===== src/rtl/ysyx_2022040010_pipe_ctrl.sv =====
// Pipeline control for the in-order core.
// This file holds the per-stage valid cell and the top-level control unit.
// Stall requests are qualified by stage validity. A stall at stage k holds
// stages 0..k and inserts a bubble into stage k+1. An accepted branch
// redirect clears stages 1..BR_STAGE.

module ysyx_2022040010_pipe_stage (
  input  logic clk,
  input  logic rst,
  input  logic prev_valid,
  input  logic hold,
  input  logic bubble,
  input  logic kill,
  output logic valid
);

  // Redirect kill beats hold, so a redirect can clear stages that are being
  // held by a younger-side stall. Otherwise hold, then bubble, then advance.
  always_ff @(posedge clk or posedge rst) begin
    if (rst)         valid <= 1'b0;
    else if (kill)   valid <= 1'b0;
    else if (hold)   valid <= valid;
    else if (bubble) valid <= 1'b0;
    else             valid <= prev_valid;
  end

endmodule

module ysyx_2022040010_pipe_ctrl #(
  parameter int STAGES    = 5,
  parameter int BR_STAGE  = 2,
  parameter int PC_W      = 64,
  parameter int CNT_W     = 64,
  parameter int MAX_STALL = 15
) (
  input  logic              clk,
  input  logic              rst,
  input  logic [STAGES-1:0] stallreq,
  input  logic              redirect_valid,
  input  logic [PC_W-1:0]   redirect_pc,
  output logic [STAGES-1:0] stall_o,
  output logic [STAGES-1:0] flush_o,
  output logic [STAGES-1:0] stage_valid,
  output logic              pc_load_o,
  output logic [PC_W-1:0]   pc_redirect_o,
  output logic [CNT_W-1:0]  retire_cnt,
  output logic [CNT_W-1:0]  stall_cnt,
  output logic              stall_timeout
);

  localparam int RUN_W = (MAX_STALL < 1) ? 1 : $clog2(MAX_STALL + 1);

  logic [STAGES-1:0] vld;
  logic [STAGES-1:0] req;
  logic [STAGES-1:0] stall;
  logic [STAGES-1:0] kill;
  logic [STAGES-1:0] bubble;
  logic              redirect_accept;
  logic [RUN_W-1:0]  run_cnt;

  // Requests from stages holding no instruction cannot stall anything.
  assign req = stallreq & vld;

  // Stall propagates from the oldest requesting stage down to IF.
  always_comb begin
    stall = '0;
    stall[STAGES-1] = req[STAGES-1];
    for (int i = STAGES - 2; i >= 0; i--)
      stall[i] = req[i] | stall[i+1];
  end

  // A redirect is taken only when the branch stage holds a live instruction
  // that is not itself frozen by an older-side stall.
  assign redirect_accept = redirect_valid & vld[BR_STAGE] & ~stall[BR_STAGE];

  // Kill stages 1..BR_STAGE on redirect; bubble the stage just past the stall.
  always_comb begin
    kill   = '0;
    bubble = '0;
    for (int i = 1; i < STAGES; i++) begin
      kill[i]   = redirect_accept & (i <= BR_STAGE);
      bubble[i] = stall[i-1] & ~stall[i];
    end
  end

  // One valid cell per stage. IF never holds or flushes its valid bit: it
  // refills with a fresh fetch every clock after reset.
  for (genvar g = 0; g < STAGES; g++) begin : g_stage
    if (g == 0) begin : g_if
      ysyx_2022040010_pipe_stage u_stage (
        .clk        (clk),
        .rst        (rst),
        .prev_valid (1'b1),
        .hold       (1'b0),
        .bubble     (1'b0),
        .kill       (1'b0),
        .valid      (vld[g])
      );
    end else begin : g_body
      ysyx_2022040010_pipe_stage u_stage (
        .clk        (clk),
        .rst        (rst),
        .prev_valid (vld[g-1]),
        .hold       (stall[g]),
        .bubble     (bubble[g]),
        .kill       (kill[g]),
        .valid      (vld[g])
      );
    end
  end

  assign stall_o       = stall;
  assign flush_o       = kill | bubble;
  assign stage_valid   = vld;
  assign pc_load_o     = redirect_accept;
  assign pc_redirect_o = redirect_pc;

  // Performance counters; both wrap naturally at 2^CNT_W.
  always_ff @(posedge clk or posedge rst) begin
    if (rst) begin
      retire_cnt <= '0;
      stall_cnt  <= '0;
    end else begin
      if (vld[STAGES-1] & ~stall[STAGES-1]) retire_cnt <= retire_cnt + 1'b1;
      if (stall[0])                         stall_cnt  <= stall_cnt + 1'b1;
    end
  end

  // Watchdog: saturating run length of front-end stall, sticky trip flag.
  always_ff @(posedge clk or posedge rst) begin
    if (rst) begin
      run_cnt       <= '0;
      stall_timeout <= 1'b0;
    end else begin
      if (run_cnt == RUN_W'(MAX_STALL)) stall_timeout <= 1'b1;
      if (!stall[0])                         run_cnt <= '0;
      else if (run_cnt != RUN_W'(MAX_STALL)) run_cnt <= run_cnt + 1'b1;
    end
  end

endmodule


===== config.mk =====
export PLATFORM = ihp-sg13g2
export DESIGN_NAME = ysyx_2022040010_pipe_ctrl
export DESIGN_NICKNAME = d
export VERILOG_FILES = /design/src/rtl/ysyx_2022040010_pipe_ctrl.sv
export SDC_FILE = /design/constraint.sdc
export NUM_CORES = 1
export LEC_CHECK = 0
export ABC_CLOCK_PERIOD_IN_PS = 2900
export BUFFER_PORTS_ARGS = -buffer_cell sg13g2_buf_2
export CAP_MARGIN = 15
export CORE_ASPECT_RATIO = 1.2
export CORE_MARGIN = 25
export CORE_UTILIZATION = 35
export DETAILED_ROUTE_END_ITERATION = 7
export GPL_ROUTABILITY_DRIVEN = 0
export PLACE_DENSITY = 0.64
export SYNTH_ARGS = -nofsm -noshare
export SYNTH_HDL_FRONTEND = slang
export SYNTH_SLANG_ARGS = --single-unit

===== constraint.sdc =====
create_clock -name clk -period 2.9 [get_ports clk]
set_clock_uncertainty 0.2 [all_clocks]
set_input_delay 0 -clock clk [delete_from_list [all_inputs] [get_ports clk]]
set_output_delay 0 -clock clk [all_outputs]
set_load 0.01 [all_outputs]

-- After elaboration in Yosys (flattened, before gate mapping)
Cells that the tools add are included.
- logic and storage cells: 44
- output and inout port bits: 209
- register bits after elaboration: 138
- add/sub/neg operators: 3
- mux-type cells: 10
- equality and inequality tests: 5
- bitwise gates (word level): 17
- operators with widths (cell ; number):
    adder 64 x 1 -> 64 bit, second input constant ; 2
    2-to-1 mux 1 bit ; 8
    2-to-1 mux 4 bit ; 2
    bitwise AND 1 bit ; 7
    bitwise AND 5 bit ; 1
    bitwise OR 3 x 5 -> 5 bit ; 1
    adder 4 x 1 -> 4 bit, second input constant ; 1
    equality test 4 bit, second input constant ; 1
    inequality test 2 bit, second input constant ; 2
    inequality test 4 bit, second input constant ; 1
    inverter 1 bit ; 4
    bitwise OR 1 bit ; 4
    inequality test 2 x 1 -> 1 bit, second input constant ; 1

-- Longest topological paths before layout
Gate-level depths: netlist (run 1).
- depth in word-level cells: 9
- gate-level depth with buffers: 12

-- Hierarchy
From an unflattened synthesis (run 1), not the netlist that was laid out.
- cells, all modules: 678
- area, all modules: 12495.7 um2
- modules (own cells, without submodules) (module ; area an instance (um2) ; times used ; cells each):
    ysyx_2022040010_pipe_ctrl ; 12024.0 ; 1 ; 648
    ysyx_2022040010_pipe_stage ; 94.3 ; 5 ; 6

-- Least setup slack after synthesis (run 1)
Ideal clock, no wire load.
- path kind: reg-to-reg
- start: register retire_cnt[6]
- end: register retire_cnt[61]
- period minus slack after synthesis: 1.725 ns
- arrival: 1.402 ns
- slack: 1.175 ns
- library setup time: 0.123 ns
- cell stages (with the launch flop): 7
- cells stage by stage: dfrbpq_1 > nand4_1 > nor4_2 > nand4_1 > nor4_2 > nand4_1 > xnor2_1
- word-level cells in the longest chain between the ends: 1
- ends and longest elaborated chain (what ; RTL line ; RTL):
    start, declared ; 46 ; output logic [CNT_W-1:0] retire_cnt,
    start signal, assigned ; 124 ; if (vld[STAGES-1] & ~stall[STAGES-1]) retire_cnt <= retire_cnt + 1'b1;
    adder 64 x 1 -> 64 bit ; 124 ;
Every way passes these cells.
A chain may end at the register's enable or synchronous reset.

-- Worst setup path after layout (run 1)
- start: register stall_cnt[2]
- end: register stall_cnt[53]
- word-level cells in the longest chain between the ends: 1
- ends and longest elaborated chain (what ; RTL line ; RTL):
    start, declared ; 47 ; output logic [CNT_W-1:0] stall_cnt,
    start signal, assigned ; 125 ; if (stall[0]) stall_cnt <= stall_cnt + 1'b1;
    adder 64 x 1 -> 64 bit ; 125 ;
Every way passes these cells.

==> results.toml, run 1 <==
[hold_path]
hp-class = "in2reg"
min_from = "stallreq[4]"

[synthesis]
synthMuxAreaShare_pct = 0
yosysTopAreaCell = "dfrbpq_1"
synth_compound_area_share_pct = 0.782
synth_warnings = 1
ys_seq_area_share_pct = 57.2
synthSimpleGateAreaFrac_pct = 19.7
synth_comb_area_leader = "simple AND/OR/NAND/NOR gates"
synth-seq-cells = 138
synth_nets = 694
netlist.area_leader.share_pct = 57.2
synth_area_sq_um = 11800
ys_top_cells_by_area = "dfrbpq_1, xnor2_1, buf_1"
synth_xor_area_share_pct = 15.7
ys_types = 30
syn_inst = 622
avgSynthCellArea_sq_um = 19.0

[cts]
clock-sinks = 138
cts_inserted_buffers = 49
ctsHtreeMaxLevel = 5
clk_pin_slew_worst_paths_ns = 0.03
cts_buffer_depth = 3
tritoncts = "done"
cts_root_buffer = "buf_8"
clock_latency_ns = 0.37
cts_resized = 0

[power_and_ir_drop]
p_leak_nw = 1210
irDropWorstVdd_mv = 3.57
power_mw = 5.35
p_per_area_nw_per_um2 = 343

[run_status]
violations = "fanout limit"
run_status = "finished, violations left"

[final_layout]
n_fill_cell = 1827
nets = 909
synthToLayoutAreaGrowth_pct = 31.6
drive_above_1_share_pct = 25.0
n_antenna_cell = 0
final_cell_mix = "buf_2, dfrbpq_1, xnor2_1"
finalInstanceArea_sq_um = 15600
mostFrequentLayoutCell = "buf_2"

[setup_path]
crit_family = "simple AND/OR/NAND/NOR gates"
crit_top_cell = "nand4_1"
critPathMaxFanout = 8
cp_cell_sequence = "nand3_1 -> nor2_1 -> nand4_1 -> nor4_2 -> buf_1 -> nand4_1 -> xnor2_1"
cp-start-kind = "register"
cpPeakStageDelay_ns = 0.42
r2r_start = "stall_cnt[2]"
path_buf_inv = 1
cp-startpoint = "stall_cnt[2]"
crit_path_end_kind = "register"
worst-endpoint-arrival_ns = 2.31
required_ns = 2.94
cp_slowest_cell = "nand4_1"
crit_type = "reg2reg"

[drt]
wl_per_cell_um = 33.1
dr_wl_metal4_um = 168
vias = 4754
drt_wl_total_um = 28000
ant_nets = 0
vias_per_cell = 5.63
routed-wl-metal3_um = 13000
drtIter0Drc = 255
wl_metal2_um = 14800
first_pass_iters = 4
drc_errors = 0

[timing]
slew_viol_final = 0
maxSlewHeadroom_pct = 84.8
min_period_ns = 2.27
hold_viol = 0
drv_fanout = 1
worst_pin_slew_ns = 0.382
rsz0062_at_grt = "no"
finalSetupViolCount = 0
setup_tns_ns = 0
timing.fmax_mhz = 441
fin_crit_sh_pct = 78.3

[global_route]
antenna_found_initial = 0
grt_pass1_vias = 5247
grt.overflow.total = 0
grt_max_degree = 17
grtUsageTotal_pct = 6.79
grt_pass1_wl_um = 41200

[die]
tapCellCount = 0
core-area_sq_um = 32800
io_pins = 281
start_util_pct = 36.0
fp-row-count = 52
die_h_um = 251
dieArea_sq_um = 54700
fp.dieW_um = 218

[placement]
dpl.hpwl_um = 17800
placed_area_sq_um = 12700
numPortBuffers = 151

[flow_run]
drv_cap = 0
## cell type report
cell class | instances | area (sq um) | share of cell area, %
repair buffers | 258 | 2870 | 18.5
clock inverters | 10 | 54.4 | 0.350
flip-flops and latches | 138 | 6760 | 43.4
multi-input cells | 375 | 4280 | 27.5
clock buffers | 49 | 1500 | 9.67
inverters | 13 | 70.8 | 0.455
tie cells | 2 | 14.5 | 0.0933
## per-layer routing
metal   GRT usage, %  share of wire [%]  vias up
Metal1             -                  -     2573
Metal2          16.4                 53     2154
Metal3          11.3                 46       27
Metal4         0.114               0.60        0
Metal5             0                  0        -
## Yosys cell counts (all sizes together)
cell type and instances:
a21oi 6, dfrbpq 138, tielo 1, and3 16, nand2b 5, xor2 34
or2 3, o21ai 3, buf 94, and2 9, tiehi 1, nand2 55
nand4 42, a22oi 1, xnor2 94, nand3b 2, nor3 13, nand3 41
inv 13, nor2b 7, nor4 8, or3 2, nor2 19, and4 15
## tightest hold or removal path: stages
cell and delay, ns:
dlygate4sd3_1 0.35, buf_2 0.09, nor2b_1 0.05, nand2_1 0.05, xnor2_1 0.05
## through the flow
| step | hold slack, ns | util (%) | worst slack [ns] | std cells |
|---|---|---|---|---|
| after detailed placement | -0.200 | 38.7 | 0.617 | 706 |
| after global routing | 0.0448 | 47.4 | 0.387 | 845 |
| after global placement | -0.200 | 38.7 | 0.688 | 706 |
| after floorplan | -0.133 | - | 0.136 | 622 |
| final | 0.0557 | 47.4 | 0.630 | 845 |
| after CTS | 0.0279 | 47.4 | 0.623 | 845 |
## path summary, 6_finish.rpt
kind	endpoint	slack, ns	cells past startpoint
setup / recovery	stall_cnt[53]	0.63	7
hold / removal	retire_cnt[1]	0.06	5
setup reg to reg	stall_cnt[53]	0.63	7
hold reg to reg	stall_cnt[63]	0.08	1
max in group asynchronous	stall_cnt[52]	1.48	7
min in group asynchronous	stall_cnt[0]	0.18	3
## power by group
group,switching (mW),internal [mW]
clock,0.691,1.64
combinational,0.132,0.149
sequential,0.0539,2.67
total,0.877,4.47
## registers in the layout, indices dropped and copies added, names as in the netlist
register	flops
stall_cnt	64
g_stage.g_body.u_stage.valid	4
retire_cnt	64
run_cnt	4
g_stage.g_if.u_stage.valid	1
stall_timeout	1
## cell families after synthesis
logic type	count (synthesis)
AOI/OAI and AO/OA	10
other	2
and+or+nand+nor	237
DFF	138
xor gates and xnor gates	128
buffers and inverters	107
## what timing repair did
action | CTS | global route
hold buffers | 80 | 0
setup buffers | 0 | 0
endpoints found under the hold margin | 94 | 0
endpoints found under the setup margin | 0 | 0
(Power assumes the default switching activity.)
==> inputs of run 2 (changes only) <==
--- a/config.mk
+++ b/config.mk
@@ -5,7 +5,8 @@
 export SDC_FILE = /design/constraint.sdc
 export NUM_CORES = 1
 export LEC_CHECK = 0
-export ABC_CLOCK_PERIOD_IN_PS = 2900
+export ABC_AREA = 1
+export ABC_CLOCK_PERIOD_IN_PS = 2200
 export BUFFER_PORTS_ARGS = -buffer_cell sg13g2_buf_2
 export CAP_MARGIN = 15
 export CORE_ASPECT_RATIO = 1.2
@@ -13,7 +14,7 @@
 export CORE_UTILIZATION = 35
 export DETAILED_ROUTE_END_ITERATION = 7
 export GPL_ROUTABILITY_DRIVEN = 0
-export PLACE_DENSITY = 0.64
+export PLACE_DENSITY = 0.61
 export SYNTH_ARGS = -nofsm -noshare
 export SYNTH_HDL_FRONTEND = slang
 export SYNTH_SLANG_ARGS = --single-unit
==> constraint.sdc (replaced) <==
create_clock -name clk -period 2.2 [get_ports clk]
set_clock_uncertainty 0.2 [all_clocks]
set_input_delay 0 -clock clk [delete_from_list [all_inputs] [get_ports clk]]
set_output_delay 0 -clock clk [all_outputs]
set_load 0.01 [all_outputs]
==> results.toml, run 2 <==
[synthesis]
avgSynthCellArea_sq_um = 17.0
yosys-top-cells-count = "dfrbpq_1, buf_1, nand2_1, inv_1, xnor2_1"
synth.most_common_cell = "dfrbpq_1"
yosysTopAreaCell = "dfrbpq_1"
synth_nets = 789
ys_seq_area_share_pct = 55.5
syn_inst = 717
synth_warnings = 1
synth_area_sq_um = 12200
synth-seq-cells = 138
synth_flop_cell = "dfrbpq_1"
netlist.area_leader.share_pct = 55.5
ys_top_cells_by_area = "dfrbpq_1, xnor2_1, buf_1"
ys_types = 29

[cts]
clock_latency_ns = 0.37
tritoncts = "done"
clk_pin_slew_worst_paths_ns = 0.02
ctsHtreeMaxLevel = 5
cts_inserted_buffers = 49
cts_buffer_depth = 3
cts_setup_buffers = 0
clock-sinks = 138
cts_root_buffer = "buf_8"
cts_resized = 0

[hold_path]
hold_path_end = "stall_cnt[15]"
hp-class = "in2reg"
min_from = "stallreq[1]"
hold_depth = 6

[global_route]
grt.overflow.total = 0
antenna_found_initial = 0
grt_pass1_vias = 5501
grtUsageTotal_pct = 6.89
grt_max_degree = 17
grt_pass1_wl_um = 42500

[die]
dieArea_sq_um = 56000
die_h_um = 254
start_util_pct = 35.9
fp.dieW_um = 220
io_pins = 281
core-area_sq_um = 33900
fp-row-count = 53
tapCellCount = 0

[setup_path]
r2r_end = "retire_cnt[62]"
crit_type = "in2reg"
required_ns = 2.25
cp-start-kind = "input pin"
crit_path_end_kind = "register"
rr_worst_depth = 10
critPathMaxFanout = 5
worst-endpoint-arrival_ns = 2.05
rrSetupSlack_ns = 0.33
r2r_start = "retire_cnt[15]"

[final_layout]
nets = 1013
synthToLayoutAreaGrowth_pct = 30.9
finalInstanceArea_sq_um = 15900
mostFrequentLayoutCell = "buf_2"
reg_top3 = "retire_cnt: 64 flops, stall_cnt: 64 flops"
n_antenna_cell = 0
final_cell_mix = "buf_2, dfrbpq_1, nand2_1"
drive_above_1_share_pct = 26.6

[placement]
numPortBuffers = 151
dpl.hpwl_um = 19400
placed_area_sq_um = 13100

[drt]
drc_errors = 0
dr_wl_metal4_um = 316
drt_wl_total_um = 29100
wl_per_cell_um = 30.7
ant_nets = 0
routed-wl-metal3_um = 12800
vias = 5130
vias_per_cell = 5.41
drtIter0Drc = 257
wl_metal2_um = 16100
first_pass_iters = 4

[timing]
setup_tns_ns = 0
slew_viol_final = 0
fin_crit_sh_pct = 91.2
worst_pin_slew_ns = 0.268
timing.fmax_mhz = 498
drv_fanout = 1
maxSlewHeadroom_pct = 89.3
rsz0062_at_grt = "no"
min_period_ns = 2.01
hold_ws_ns = 0.0247
finalSetupViolCount = 0
hold_viol = 0

[power_and_ir_drop]
p_per_area_nw_per_um2 = 464
irDropWorstVdd_mv = 4.61
p_leak_nw = 1240

[flow_run]
drv_cap = 0

[run_status]
run_status = "finished, violations left"
violations = "fanout limit"
[run 2: worst max path at each step]
stage	start	end	slack [ns]	depth (start not counted)
after floorplan	rst	g_stage[0].g_if.u_stage.valid	0.59	1
after global placement	retire_cnt[7]	retire_cnt[62]	0.34	11
after detailed placement	retire_cnt[6]	retire_cnt[62]	0.33	11
after CTS	stallreq[4]	retire_cnt[63]	0.21	14
after global routing	stallreq[4]	retire_cnt[63]	0.06	14
final	stallreq[4]	retire_cnt[63]	0.19	14
[run 2: cell type report]
class / count / area, sq um
fillers: 1961 / 18000
flip-flops and latches: 138 / 6760
multi-input cells: 425 / 4400
repair buffers: 254 / 2810
clock buffers: 49 / 1500
inverters: 71 / 403
clock inverters: 10 / 54.4
tie cells: 2 / 14.5
[run 2: critical path, cell delays in order]
cell and delay, ns:
dlygate4sd3_1 0.36, buf_2 0.09, dlygate4sd3_1 0.40, nor2b_2 0.11, inv_2 0.09, nor2_2 0.11
nand2_2 0.10, inv_2 0.07, nand2_2 0.08, nor2b_2 0.10, nor2b_2 0.19, nor2b_2 0.16
nand3_1 0.09, xnor2_1 0.10
[run 2: timing repair]
action,4_1_cts,5_1_grt
hold buffers,76,0
setup endpoints to repair,0,0
endpoints found under the hold margin,148,0
[run 2: where the power goes]
part / switching, mW / internal [mW] / total, mW
registers: 0.102 / 3.57 / 3.68
logic: 0.343 / 0.314 / 0.657
clock network: 0.897 / 2.17 / 3.06
total: 1.34 / 6.05 / 7.40
[run 2: kinds of logic (layout without fill, tap and decap cells)]
| family | Yosys count | in the layout | synth area share, % |
|---|---|---|---|
| other cells | 2 | 2 | 0.119 |
| xor+xnor | 101 | 101 | 12.0 |
| flops | 138 | 138 | 55.5 |
| compound gates | 36 | 36 | 2.70 |
| simple gates | 288 | 288 | 21.4 |
| buf+inv | 152 | 384 | 8.26 |
[run 2: layer usage]
| layer | share of wire [%] | track usage, % |
|---|---|---|
| Metal5 | 0 | 0 |
| Metal3 | 44 | 10.9 |
| Metal4 | 1.1 | 0 |
| Metal2 | 55 | 17.3 |
[run 2: metrics by stage]
| step | power, mW | utilization, % | worst slack [ns] | instances |
|---|---|---|---|---|
| final | 7.40 | 47.0 | 0.194 | 949 |
| after global routing | 7.65 | 47.0 | 0.0560 | 949 |
| after CTS | 7.45 | 47.0 | 0.206 | 949 |
| after detailed placement | 4.24 | 38.7 | 0.332 | 814 |
| after global placement | 4.23 | 38.7 | 0.339 | 814 |
| after floorplan | 4.04 | - | 0.588 | 717 |
==> inputs of run 3 (changes only) <==
--- a/config.mk
+++ b/config.mk
@@ -12,6 +12,7 @@
 export CORE_ASPECT_RATIO = 1.2
 export CORE_MARGIN = 25
 export CORE_UTILIZATION = 35
+export CTS_BUF_LIST = sg13g2_buf_16
 export DETAILED_ROUTE_END_ITERATION = 7
 export GPL_ROUTABILITY_DRIVEN = 0
 export PLACE_DENSITY = 0.61
==> results.toml, run 3 (same netlist as run 2, synthesis figures left out) <==
[global_route]
metal3_usage_pct = 10.9
busiest_layer = "Metal2"
grt_max_degree = 17
grtUsageTotal_pct = 6.93
grt.overflow.total = 0
grt.metal2_usage_pct = 17.5
antenna_found_initial = 0
grt_use_metal4_pct = 0
grt_pass1_wl_um = 42900
grt_pass1_vias = 5526

[power_and_ir_drop]
p_per_area_nw_per_um2 = 520
irDropWorstVdd_mv = 4.67
pwr-share-seq_pct = 42.6
clock_power_share_pct = 49.9
p_sw_mw = 1.52
p_int_mw = 7.12
power_mw = 8.65
swShare_pct = 17.6
p_leak_nw = 1230
p_comb_share_pct = 7.5

[timing]
rsz0062_at_grt = "no"
fin_crit_sh_pct = 84.6
hold_ws_ns = 0.0787
min_period_ns = 1.86
drv_fanout = 1
slew_viol_final = 0
timing.fmax_mhz = 538
setup_tns_ns = 0
finalSetupViolCount = 0
hold_viol = 0
worst_slack_ns = 0.340
maxSlewHeadroom_pct = 89.6
worst_pin_slew_ns = 0.262

[drt]
ant_nets = 0
first_pass_iters = 4
vias_per_cell = 5.40
vias = 5105
drc_errors = 0
wl_per_cell_um = 31.0
drt_wl_total_um = 29300
drtIter0Drc = 238

[final_layout]
final_util_pct = 48.9
synthToLayoutAreaGrowth_pct = 36.4
mostFrequentLayoutCell = "buf_2"
seqCellArea_sq_um = 6760
n_antenna_cell = 0
n_fill_cell = 1892
multi_input_area_sq_um = 4400
reg_top3 = "retire_cnt: 64 flops, stall_cnt: 64 flops"
nets = 1010
final_cell_mix = "buf_2, dfrbpq_1, nand2_1"
drive_above_1_share_pct = 26.6

[setup_path]
cp_cell_sequence = "nand2_2 -> nor2_2 -> nand2b_2 -> nor2_2 -> nand3_1 -> nor3_2 -> nand3_1 -> nor3_2 -> nand3_1 -> nand2_1"
crit_path_end_kind = "register"
worst-endpoint-arrival_ns = 1.83
crit_type = "reg2reg"
crit_family = "simple AND/OR/NAND/NOR gates"
critPathMaxFanout = 4
cp-start-kind = "register"
path_buf_inv = 0
crit_top_cell = "nand3_1"
cpPeakStageDelay_ns = 0.28
cp_slowest_cell = "nand3_1"
required_ns = 2.17

[die]
fp.dieW_um = 220
dieArea_sq_um = 56000
io_pins = 281
fp-row-count = 53
tapCellCount = 0
start_util_pct = 35.9
core-area_sq_um = 33900
die_h_um = 254

[cts]
ctsHtreeMaxLevel = 5
clock-sinks = 138
cts_setup_buffers = 0
cts_root_buffer = "buf_16"
cts_inserted_buffers = 49
cts_buffer_depth = 3
tritoncts = "done"
clk_pin_slew_worst_paths_ns = 0.02
clock_latency_ns = 0.28

[hold_path]
hp-class = "reg2reg"

[placement]
pre_cts_ws_ns = 0.332
numPortBuffers = 151
dpl.hpwl_um = 19400

[flow_run]
drv_cap = 0

[run_status]
violations = "fanout limit"
run_status = "finished, violations left"
==> run 3: area by class of cell <==
type	instances	area share, %
clock buffers	49	13.4
tie cells	2	0.0874
multi-input cells	425	26.5
flip-flops and latches	138	40.7
repair buffers	251	16.6
inverters	71	2.42
clock inverters	10	0.328
==> run 3: path summary, 6_finish.rpt <==
path,to,cells after the start,start,slack [ns]
worst max register to register,retire_cnt[62],10,retire_cnt[21],0.34
worst max-delay path,retire_cnt[62],10,retire_cnt[21],0.34
worst min register to register,stall_timeout,1,stall_timeout,0.08
max in group asynchronous,retire_cnt[10],6,rst,1.01
min in group asynchronous,retire_cnt[1],4,rst,0.33
worst min-delay path,stall_timeout,1,stall_timeout,0.08
==> run 3: what timing repair did <==
item                                   in CTS  in global routing
hold buffers                               73                  0
endpoints found under the hold margin      98                  0
resized for setup                           0                  0
==> run 3: stage by stage <==
| step | cell area (sq um) | std cells |
|---|---|---|
| after floorplan | 12200 | 717 |
| after global placement | 13100 | 814 |
| after detailed placement | 13100 | 814 |
| after CTS | 16600 | 946 |
| after global routing | 16600 | 946 |
| final | 16600 | 946 |
==> run 3: layer usage <==
metal,part of all wire [%],vias up,wire (um)
Metal5,0,-,0
Metal2,56,2295,16300
Metal1,-,2766,-
Metal4,0.61,0,178
Metal3,44,44,12800
==> run 3: power by group through the flow <==
stage | sequential (mW) | combinational (mW) | clock [mW]
floorplan | 3.71 | 0.337 | 0
global placement | 3.70 | 0.534 | 0
detailed placement | 3.70 | 0.534 | 0
CTS | 3.68 | 0.664 | 4.36
global route | 3.70 | 0.715 | 4.49
finish | 3.68 | 0.652 | 4.32
==> run 3: worst reg2reg max path, stage by stage (launching register included) <==
cell      delay (ns)
dfrbpq_1        0.23
nand2_2         0.07
nor2_2          0.09
nand2b_2        0.08
nor2_2          0.09
nand3_1         0.18
nor3_2          0.22
nand3_1         0.29
nor3_2          0.15
nand3_1         0.10
nand2_1         0.05
